`src/rtl/uart_tx_ctrl.sv`:
```
// uart_tx_ctrl: two-requester round-robin front end for a UART transmitter.
// Each accepted byte is issued as a one-cycle strobe. The block then stays busy
// for one full frame time, so the transmitter is never overrun.
// Optional feature macro UART_TX_CRLF_EN: an accepted 0x0A is preceded by 0x0D,
// and the 0x0D gets its own frame time.
module uart_tx_ctrl #(
   parameter int unsigned CLK_HZ     = 100000000,
   parameter int unsigned BAUD       = 115200,
   parameter int unsigned FRAME_BITS = 11
) (
   input  logic       clk,
   input  logic       reset,
   input  logic       req0_valid,
   input  logic [7:0] req0_data,
   output logic       req0_ready,
   input  logic       req1_valid,
   input  logic [7:0] req1_data,
   output logic       req1_ready,
   output logic       uart_wr_o,
   output logic [7:0] uart_dat_o,
   output logic       busy,
   output logic [15:0] tx_count
);

   // Frame time in clock cycles, rounded up so a frame is never cut short.
   localparam logic [63:0] FRAME_NUM    = 64'(FRAME_BITS) * 64'(CLK_HZ);
   localparam logic [63:0] FRAME_CYC64  = (FRAME_NUM + 64'(BAUD) - 64'd1) / 64'(BAUD);
   localparam int unsigned FRAME_CYCLES = FRAME_CYC64[31:0];
   localparam int unsigned CNT_W        = $clog2(FRAME_CYCLES + 1);
   localparam logic [CNT_W-1:0] CNT_LAST = CNT_W'(FRAME_CYCLES - 1);

   typedef enum logic [2:0] {
      IDLE,
      ISSUE,
      WAIT
`ifdef UART_TX_CRLF_EN
      ,
      CR,
      CR_WAIT
`endif
   } state_t;

   state_t           state_q, state_d;
   logic [CNT_W-1:0] wait_cnt_q;
   logic             last_grant_q;
   logic [7:0]       dat_q;
   logic [15:0]      tx_cnt_q;
   logic             gnt0, gnt1, xfer;
   logic [7:0]       sel_data;
   logic             in_wait, wait_done;
`ifdef UART_TX_CRLF_EN
   logic [7:0]       byte_q;
`endif

   assign xfer       = gnt0 | gnt1;
   assign sel_data   = gnt1 ? req1_data : req0_data;
   assign req0_ready = gnt0;
   assign req1_ready = gnt1;
   assign busy       = (state_q != IDLE);
   assign uart_dat_o = dat_q;
   assign tx_count   = tx_cnt_q;
   assign wait_done  = (wait_cnt_q == CNT_LAST);

   // Round-robin grant, offered only in IDLE; requester 0 wins when last_grant points at 1.
   always_comb begin
      gnt0 = 1'b0;
      gnt1 = 1'b0;
      if (state_q == IDLE) begin
         if (req0_valid && (!req1_valid || last_grant_q))
            gnt0 = 1'b1;
         else if (req1_valid)
            gnt1 = 1'b1;
      end
   end

   // Next-state logic and decoded strobe / wait qualifiers.
   always_comb begin
      state_d   = state_q;
      uart_wr_o = 1'b0;
      in_wait   = 1'b0;
      case (state_q)
         IDLE: begin
            if (xfer) begin
`ifdef UART_TX_CRLF_EN
               state_d = (sel_data == 8'h0A) ? CR : ISSUE;
`else
               state_d = ISSUE;
`endif
            end
         end
         ISSUE: begin
            uart_wr_o = 1'b1;
            state_d   = WAIT;
         end
         WAIT: begin
            in_wait = 1'b1;
            if (wait_done)
               state_d = IDLE;
         end
`ifdef UART_TX_CRLF_EN
         CR: begin
            uart_wr_o = 1'b1;
            state_d   = CR_WAIT;
         end
         CR_WAIT: begin
            in_wait = 1'b1;
            if (wait_done)
               state_d = ISSUE;
         end
`endif
         default: state_d = IDLE;
      endcase
   end

   // State register.
   always_ff @(posedge clk or negedge reset) begin
      if (!reset)
         state_q <= IDLE;
      else
         state_q <= state_d;
   end

   // Frame-time counter: runs only in the wait states and clears when the frame ends.
   always_ff @(posedge clk or negedge reset) begin
      if (!reset)
         wait_cnt_q <= '0;
      else if (in_wait && !wait_done)
         wait_cnt_q <= wait_cnt_q + 1'b1;
      else
         wait_cnt_q <= '0;
   end

   // Arbitration history changes only when a byte is actually taken.
   always_ff @(posedge clk or negedge reset) begin
      if (!reset)
         last_grant_q <= 1'b1;
      else if (xfer)
         last_grant_q <= gnt1;
   end

   // Output byte register: loaded on acceptance, and held between strobes.
   always_ff @(posedge clk or negedge reset) begin
      if (!reset) begin
         dat_q <= 8'h00;
`ifdef UART_TX_CRLF_EN
         byte_q <= 8'h00;
`endif
      end else if (xfer) begin
`ifdef UART_TX_CRLF_EN
         byte_q <= sel_data;
         dat_q  <= (sel_data == 8'h0A) ? 8'h0D : sel_data;
`else
         dat_q  <= sel_data;
`endif
      end
`ifdef UART_TX_CRLF_EN
      else if (state_q == CR_WAIT && wait_done) begin
         dat_q <= byte_q;
      end
`endif
   end

   // Count of strobes issued to the transmitter; wraps naturally at 16 bits.
   always_ff @(posedge clk or negedge reset) begin
      if (!reset)
         tx_cnt_q <= 16'h0000;
      else if (uart_wr_o)
         tx_cnt_q <= tx_cnt_q + 16'd1;
   end

endmodule

```
`config.mk`:
```
export PLATFORM = asap7
export DESIGN_NAME = uart_tx_ctrl
export DESIGN_NICKNAME = d
export VERILOG_FILES = /design/src/rtl/uart_tx_ctrl.sv
export SDC_FILE = /design/constraint.sdc
export NUM_CORES = 1
export LEC_CHECK = 0
export BUFFER_PORTS_ARGS = -buffer_cell BUFx2_ASAP7_75t_R
export CAP_MARGIN = 20
export CORE_UTILIZATION = 58
export CORNER = TC
export CTS_BUF_LIST = BUFx8_ASAP7_75t_R BUFx16f_ASAP7_75t_R
export CTS_CLUSTER_SIZE = 28
export DETAILED_ROUTE_END_ITERATION = 12
export HOLD_SLACK_MARGIN = 3.0
export PLACE_DENSITY = 0.85
export SLEW_MARGIN = 30
export SYNTH_ARGS = -nofsm -noshare
export SYNTH_HDL_FRONTEND = slang
export SYNTH_SLANG_ARGS = --single-unit
```
`constraint.sdc`:
```
# times in ps, capacitances in fF
create_clock -name clk -period 400 [get_ports clk]
set_clock_uncertainty 15 [all_clocks]
set_input_delay 60 -clock clk [delete_from_list [all_inputs] [get_ports clk]]
set_output_delay 60 -clock clk [all_outputs]
set_load 5 [all_outputs]
```
; ---- Word level (Yosys, flattened, before mapping)
; Index checks and enable logic that the tools add are counted.
[word_totals]
in_bits = 20
regBits = 42
elab_cells = 33
out_inout_bits = 28
[classes]
n_addsub = 2
mux = 12
eq_ne = 5
n_bitwise = 1
reduce_logical = 8
[op_table]
columns = cell, count
row1 = adder 16 x 1 -> 16 bit (second input constant), 1
row2 = adder 14 x 1 -> 14 bit (second input constant), 1
row3 = equality test 14 bit (second input constant), 1
row4 = two-way mux 14 bit, 1
row5 = one-hot mux 3 bit (3 select lines), 1
row6 = two-way mux 8 bit, 1
row7 = two-way mux 1 bit, 7
row8 = two-way mux 3 bit, 2
row9 = inequality test 2 bit (second input constant), 2
row10 = equality test 3 x 1 -> 1 bit (second input constant), 1
row11 = equality test 3 x 2 -> 1 bit (second input constant), 1
row12 = zero test 3 bit, 1
row13 = nonzero test 3 bit, 1
row14 = logical AND 1 bit, 2
row15 = zero test 1 bit, 2
row16 = AND reduction 2 bit, 1
row17 = logical OR 1 bit, 1
row18 = bitwise OR 1 bit, 1

; ---- Depth between registers and ports, before layout
; Gate-level depths: netlist of the first run.
[logic_depth]
depth_word = 8
depth_mapped = 6
mapped_depth_nobuf = 4

; ---- Worst setup path after synthesis of the first run
; No wires, ideal clock.
[synth_path]
path_type = register to register
start = register tx_cnt_q[3], in the netlist tx_count[3]
end = register tx_cnt_q[14], in the netlist tx_count[14]
setup_ps = 28.0
synth_period_minus_slack_ps = 276.7
path_buffers = 1
t_required_ps = 357.0
path_slack_ps = 123.3
arrival_time_ps = 233.8
stages_incl_launch_ff = 6
cell_sequence = DFFASRHQNx1 -> OR2x2 -> OR5x1 -> BUFx6f -> OR4x1 -> XNOR2x1
[synth_via]
elab_chain_len = 1
[synth_lines]
columns = item, line
row1 = "start, declared", 47  ; logic [15:0] tx_cnt_q;
row2 = "start signal, assigned", 168  ; tx_cnt_q <= tx_cnt_q + 16'd1;
row3 = adder 16 x 1 -> 16 bit, 168
; Every way passes these cells.
; A chain may end at the register's enable or synchronous reset.

; ---- Final worst setup path of the first run
[layout_path]
start = register wait_cnt_q[1]
end = register wait_cnt_q[12]
[layout_via]
elab_chain_len = 4
word_cells_on_any_way = 5
classes_between = add/sub (1) / eq/ne (1) / mux (1) / reduce/logical (2)
[layout_lines]
columns = item, line
row1 = "start, declared", 44  ; logic [CNT_W-1:0] wait_cnt_q;
row2 = "start signal, assigned", 128  ; wait_cnt_q <= wait_cnt_q + 1'b1;
row3 = "parallel branches: the longest is 3 deep, another holds adder 14 x 1 -> 14 bit", n/a
row4 = two-way mux 14 bit *, 127  ; else if (in_wait && !wait_done)
; Mark *: on every way between the ends.

==> results of run 1 <==
## stage by stage
| stage | power, uW | hold WS, ps | util | std cells | setup slack, ps |
|---|---|---|---|---|---|
| floorplan | 294 | 18.3 | - | 225 | 123 |
| global placement | 329 | 54.5 | 0.743 | 315 | 81.4 |
| detailed placement | 330 | 55.0 | 0.743 | 315 | 75.8 |
| CTS | 419 | 21.3 | 0.766 | 322 | 73.9 |
| global route | 431 | 20.6 | 0.766 | 322 | 66.5 |
| finish | 416 | 21.9 | 0.766 | 322 | 77.7 |
## area by class of cell
class | instances | area [sq um]
clock inverter | 1 | 0.0437
tap | 50 | 1.46
fill | 231 | 11.1
timing repair buffer | 47 | 3.43
multi-input combinational | 106 | 11.7
tie | 41 | 1.79
sequential | 41 | 15.5
inverter | 30 | 1.33
clock buffer | 6 | 1.05
## layout by cell type (no fill, tap or decap), drive strengths merged, types with 4 or more instances in the layout
master / instances
BUF: 53
DFFASRHQN: 41
TIEHI: 41
INV: 31
XNOR2: 12
NOR2: 11
AND3: 10
OR4: 9
OR3: 9
NAND2: 9
AND2: 8
AO221: 8
OAI21: 7
OR2: 5
OR5: 4
AND4: 4
## state kept, by name (all words and copies together) (netlist names)
| name | count |
|---|---|
| uart_dat_o | 8 |
| tx_count | 16 |
| wait_cnt_q | 14 |
| state_q | 2 |
| last_grant_q | 1 |
## cells in the mapped netlist (all sizes together) (5+ instances only)
cell type and count:
XNOR2 12, DFFASRHQN 41, NOR2 11, INV 30, AND2 8, OAI21 7, OR2 5, OR3 9
NAND2 9, OR4 9, BUF 7, AND3 10, AO221 8
## kinds of logic after synthesis
| kind of cell | count (synthesis) | share of synthesized area |
|---|---|---|
| AOI/OAI and AO/OA | 20 | 0.0888 |
| xor gates and xnor gates | 15 | 0.0843 |
| buffers and inverters | 37 | 0.0669 |
| DFF | 41 | 0.532 |
| other | 1 | 0.00150 |
| and+or+nand+nor | 71 | 0.227 |
## power by group through the flow
stage / Combinational (uW) / Clock (uW) / Sequential [uW]
2_1_floorplan: 142 / 0 / 151
3_3_place_gp: 172 / 0 / 157
3_5_place_dp: 173 / 0 / 158
4_1_cts: 173 / 89.9 / 155
5_1_grt: 180 / 93.7 / 157
6_report: 172 / 88.9 / 155
## worst min-delay path by stage
stage                     to  slack, ps  cells past startpoint
3_3_place_gp    tx_count[14]         55                      2
5_1_grt        uart_dat_o[2]         21                      2
6_report       uart_dat_o[5]         22                      2
2_1_floorplan   last_grant_q         18                      0
4_1_cts        uart_dat_o[5]         21                      2
3_5_place_dp    tx_count[14]         55                      2
## worst max-delay path, stage by stage (launching register included)
cell and delay (ps):
DFFASRHQNx1 74, AND4x1 37, AND5x1 43, AOI211x1 70, OA211x2 78
## layer usage
metal  GRT usage  share of wire
M7             0              0
M6             0              0
M5        0.0360          0.066
M4        0.0303           0.11
M3         0.150           0.46
M2         0.171           0.36
==> impl_metrics.toml, run 1 <==
[synthesis]
yosysWarnings = 1
synthTopCellsByArea = "DFFASRHQNx1, XNOR2x2, INVx1, AO221x1, NOR2x1"
syn_area_sq_um = 29.2
async_reset_ff_frac = 1.00
yosysTopAreaCell = "DFFASRHQNx1"
netlist.area_leader.share = 0.532
ys_dominant_reg_cell = "DFFASRHQNx1"
ys_seq_area_frac = 0.532
synthCells = 185
synth_area_per_cell_sq_um = 0.158
synth_cell_types = 26
ys_seq_elements = 41

[pwr]
internal_power_uw = 250
swShare = 0.400
seqPwrFrac = 0.373
leakage_uw = 0.0238
power_density_mw_per_mm2 = 11500
peakVddDrop_uv = 2440
power_frac_comb = 0.414
clock_power_share = 0.214
power.switching_uw = 167

[place]
port-buffer-count = 47
gp_congestion = 0.548
hpwl_um = 360
placed_area_sq_um = 35.2

[route]
detail-route-antenna-nets = 0
drc_errors = 0
avgViaCountPerCell = 6.01
post_drt_wl_per_cell_um = 1.50
wl_m2_um = 173
routed_wl_um = 482
m3WireLength_um = 223
wl_m4_um = 52
drt_pass1_iterations = 4
first_iter_violations = 33
vias = 1935

[timing]
worst_pin_slew_ps = 188
drv_slew = 0
clock.fmax_mhz = 3100
rsz0062_at_grt = "no"
setup_tns_ps = 0
setup_violations = 0
period_share = 0.806
slew_headroom = 0.413
hold_violations = 0
fin_crit_ps = 322

[grt]
track_usage = 0.0782
grt_remaining_overflow = 0
grt_max_degree = 42
grt_pass1_wl_um = 807
grt_pass1_vias = 1888

[setup_path]
crit_type = "reg -> reg"
critPathRequiredTime_ps = 428
crit-reg2reg-launch = "wait_cnt_q[1]"
crit_path_start = "wait_cnt_q[1]"
reg2reg_slack_ps = 78
critPathMaxFanout = 15
arrival_ps = 350
end_kind = "flop"
ff2ff_path_depth = 4
crit_end = "wait_cnt_q[12]"
crit_path_start_kind = "flop"
timing.rr.end = "wait_cnt_q[12]"

[flow_run]
cap_violations = 0

[floorplan]
ioPinCount = 48
fp.dieW_um = 9.10
initial_utilization = 0.617
die_h_um = 9.10
core.rowCount = 25
dieArea_sq_um = 82.8
core-area_sq_um = 47.4

[clock_tree]
clockBufferDepth = 2
tritoncts = "built"
cts.clk_slew.worst_paths_ps = 15
postCtsHoldBufs = 0
cts-buffers-inserted = 5
cts_setup_buffers = 0
cts_root_buffer = "BUFx8"
cts.htree.levels = 2
insertion_delay_ps = 47
cts.sinks = 41
cts_resized = 0

[hold_path]
hold_path.class = "in -> reg"
min_from = "req0_data[5]"

[finish]
final_nets = 292
drive_gt1_frac = 0.301
insertedDiodeCount = 0
fin_area_sq_um = 36.3
areaGrowthSynthToFinish_pct = 24.3

[run_status]
status = "complete, no violations"
No activity file was read; power rests on OpenSTA's default activity.
==> inputs of run 2 (changes only) <==
Settings changed: CORE_UTILIZATION 58 to 55, PLACE_DENSITY 0.85 to 0.81.
Clock period 400 ps to 300 ps, I/O delays scaled along.
==> run 2 against run 1 <==
Die area is 4.2% higher; non-clock buffer count is 15 higher; wire length is 4.4% higher; clock power is 29% higher.
==> impl_metrics.toml, run 2 (synthesis results as in run 1) <==
[run_status]
status = "complete, no violations"

[finish]
fin_area_sq_um = 37.7
seqCellArea_sq_um = 15.5
drive_gt1_frac = 0.344
multi_input_area_sq_um = 11.7
layout_commonest_cell = "BUFx2"
areaGrowthSynthToFinish_pct = 28.9
final_cell_mix = "BUFx2, DFFASRHQNx1, TIEHIx1"
largest_register_ff_count = 16
insertedDiodeCount = 0
n_fill_cell = 265
final_nets = 307

[route]
first_iter_violations = 49
routed_wl_um = 503
post_drt_wl_per_cell_um = 1.48
vias = 2036
avgViaCountPerCell = 5.99
drc_errors = 0
drt_pass1_iterations = 3
detail-route-antenna-nets = 0

[floorplan]
dieArea_sq_um = 86.3
fp.dieW_um = 9.29
die_h_um = 9.29
initial_utilization = 0.575
ioPinCount = 48
core-area_sq_um = 50.8
core.rowCount = 26

[setup_path]
arrival_ps = 224
crit_path_start_kind = "flop"
worst-path-stages = 3
cp_top_family = "buffers and inverters"
path_buf_inv = 2
timing.rr.end = "tx_count[12]"
crit_end = "req0_ready"
slowest_delay_ps = 63
crit_slowest_cell = "DFFASRHQNx1"
reg2reg_slack_ps = 18
crit_path_start = "state_q[1]"
crit-reg2reg-launch = "tx_count[2]"
end_kind = "output port"
ff2ff_path_depth = 5
critPathRequiredTime_ps = 240
path_cells = "BUFx3 > AND4x1 > BUFx2"
crit_type = "reg -> out"
critPathMaxFanout = 7

[grt]
grt_remaining_overflow = 0
grt_pass1_wl_um = 823
grt_max_degree = 29
track_usage = 0.0744
grt_pass1_vias = 1869

[timing]
clock.fmax_mhz = 3520
drv_slew = 0
worst_pin_slew_ps = 124
setup_slack_ps = 15.5
hold_ws_ps = 5.43
setup_tns_ps = 0
slew_headroom = 0.612
rsz0062_at_grt = "no"
hold_violations = 0
period_share = 0.948
setup_violations = 0
fin_crit_ps = 284

[pwr]
peakVddDrop_uv = 3590
clock_power_share = 0.200
power.switching_uw = 233
internal_power_uw = 343
power_frac_comb = 0.462
leakage_uw = 0.0259
power_density_mw_per_mm2 = 15300
p_total_uw = 577
seqPwrFrac = 0.338
swShare = 0.405

[hold_path]
hold_path.class = "in -> reg"

[flow_run]
cap_violations = 0

[clock_tree]
cts.htree.levels = 2
cts.clk_slew.worst_paths_ps = 16
insertion_delay_ps = 48
clockBufferDepth = 2
cts_root_buffer = "BUFx8"
cts.sinks = 41
cts-buffers-inserted = 5
tritoncts = "built"
cts_resized = 0

[place]
place_ws_ps = 17.9
port-buffer-count = 47
placed_area_sq_um = 36.5
hpwl_um = 394
gp_congestion = 0.559
-- run 2: metal layers --
metal  track usage  vias up  routed length (um)
M1               -      772                   -
M2           0.162     1108                 173
M3           0.142      116                 246
M4          0.0234       40                  46
M5          0.0411        0                  36
M6               0        0                   0
M7               0        -                   0
-- run 2: worst register-to-register path: stages, from the launching register on --
cell	delay, ps
DFFASRHQNx1	61
OR2x2	29
OR5x1	69
BUFx3	37
OR3x1	38
XNOR2x1	15
-- run 2: layout make-up --
cell class / count / area share
sequential: 41 / 0.413
multi-input combinational: 106 / 0.310
timing repair buffer: 62 / 0.125
tie: 41 / 0.0476
tap: 52 / 0.0403
inverter: 30 / 0.0352
clock buffer: 5 / 0.0232
clock inverter: 3 / 0.00542
-- run 2: worst min-delay path by stage --
stage                 start             to  depth (start not counted)
2_1_floorplan         reset   last_grant_q                          0
3_3_place_gp          reset   tx_count[13]                          1
3_5_place_dp          reset   tx_count[13]                          1
4_1_cts        req0_data[4]  uart_dat_o[4]                          2
5_1_grt        req0_data[2]  uart_dat_o[2]                          2
6_report       req0_data[4]  uart_dat_o[4]                          2
-- run 2: power by group through the flow --
stage,Sequential [uW],Combinational (uW),Clock [uW]
6_report,195,266,115
4_1_cts,195,268,117
2_1_floorplan,202,190,0
3_3_place_gp,197,265,0
3_5_place_dp,198,267,0
5_1_grt,197,279,121
-- run 2: stage by stage --
step,instances,util
3_3_place_gp,331,0.719
4_1_cts,340,0.741
5_1_grt,340,0.741
2_1_floorplan,225,-
6_report,340,0.741
3_5_place_dp,331,0.719
-- run 2: timing repair --
| item | 4_1_cts | 5_1_grt |
|---|---|---|
| setup endpoints to repair | 0 | 0 |
| hold buffers | 1 | 0 |
| setup buffers | 0 | 0 |
| hold endpoints to repair | 26 | 0 |
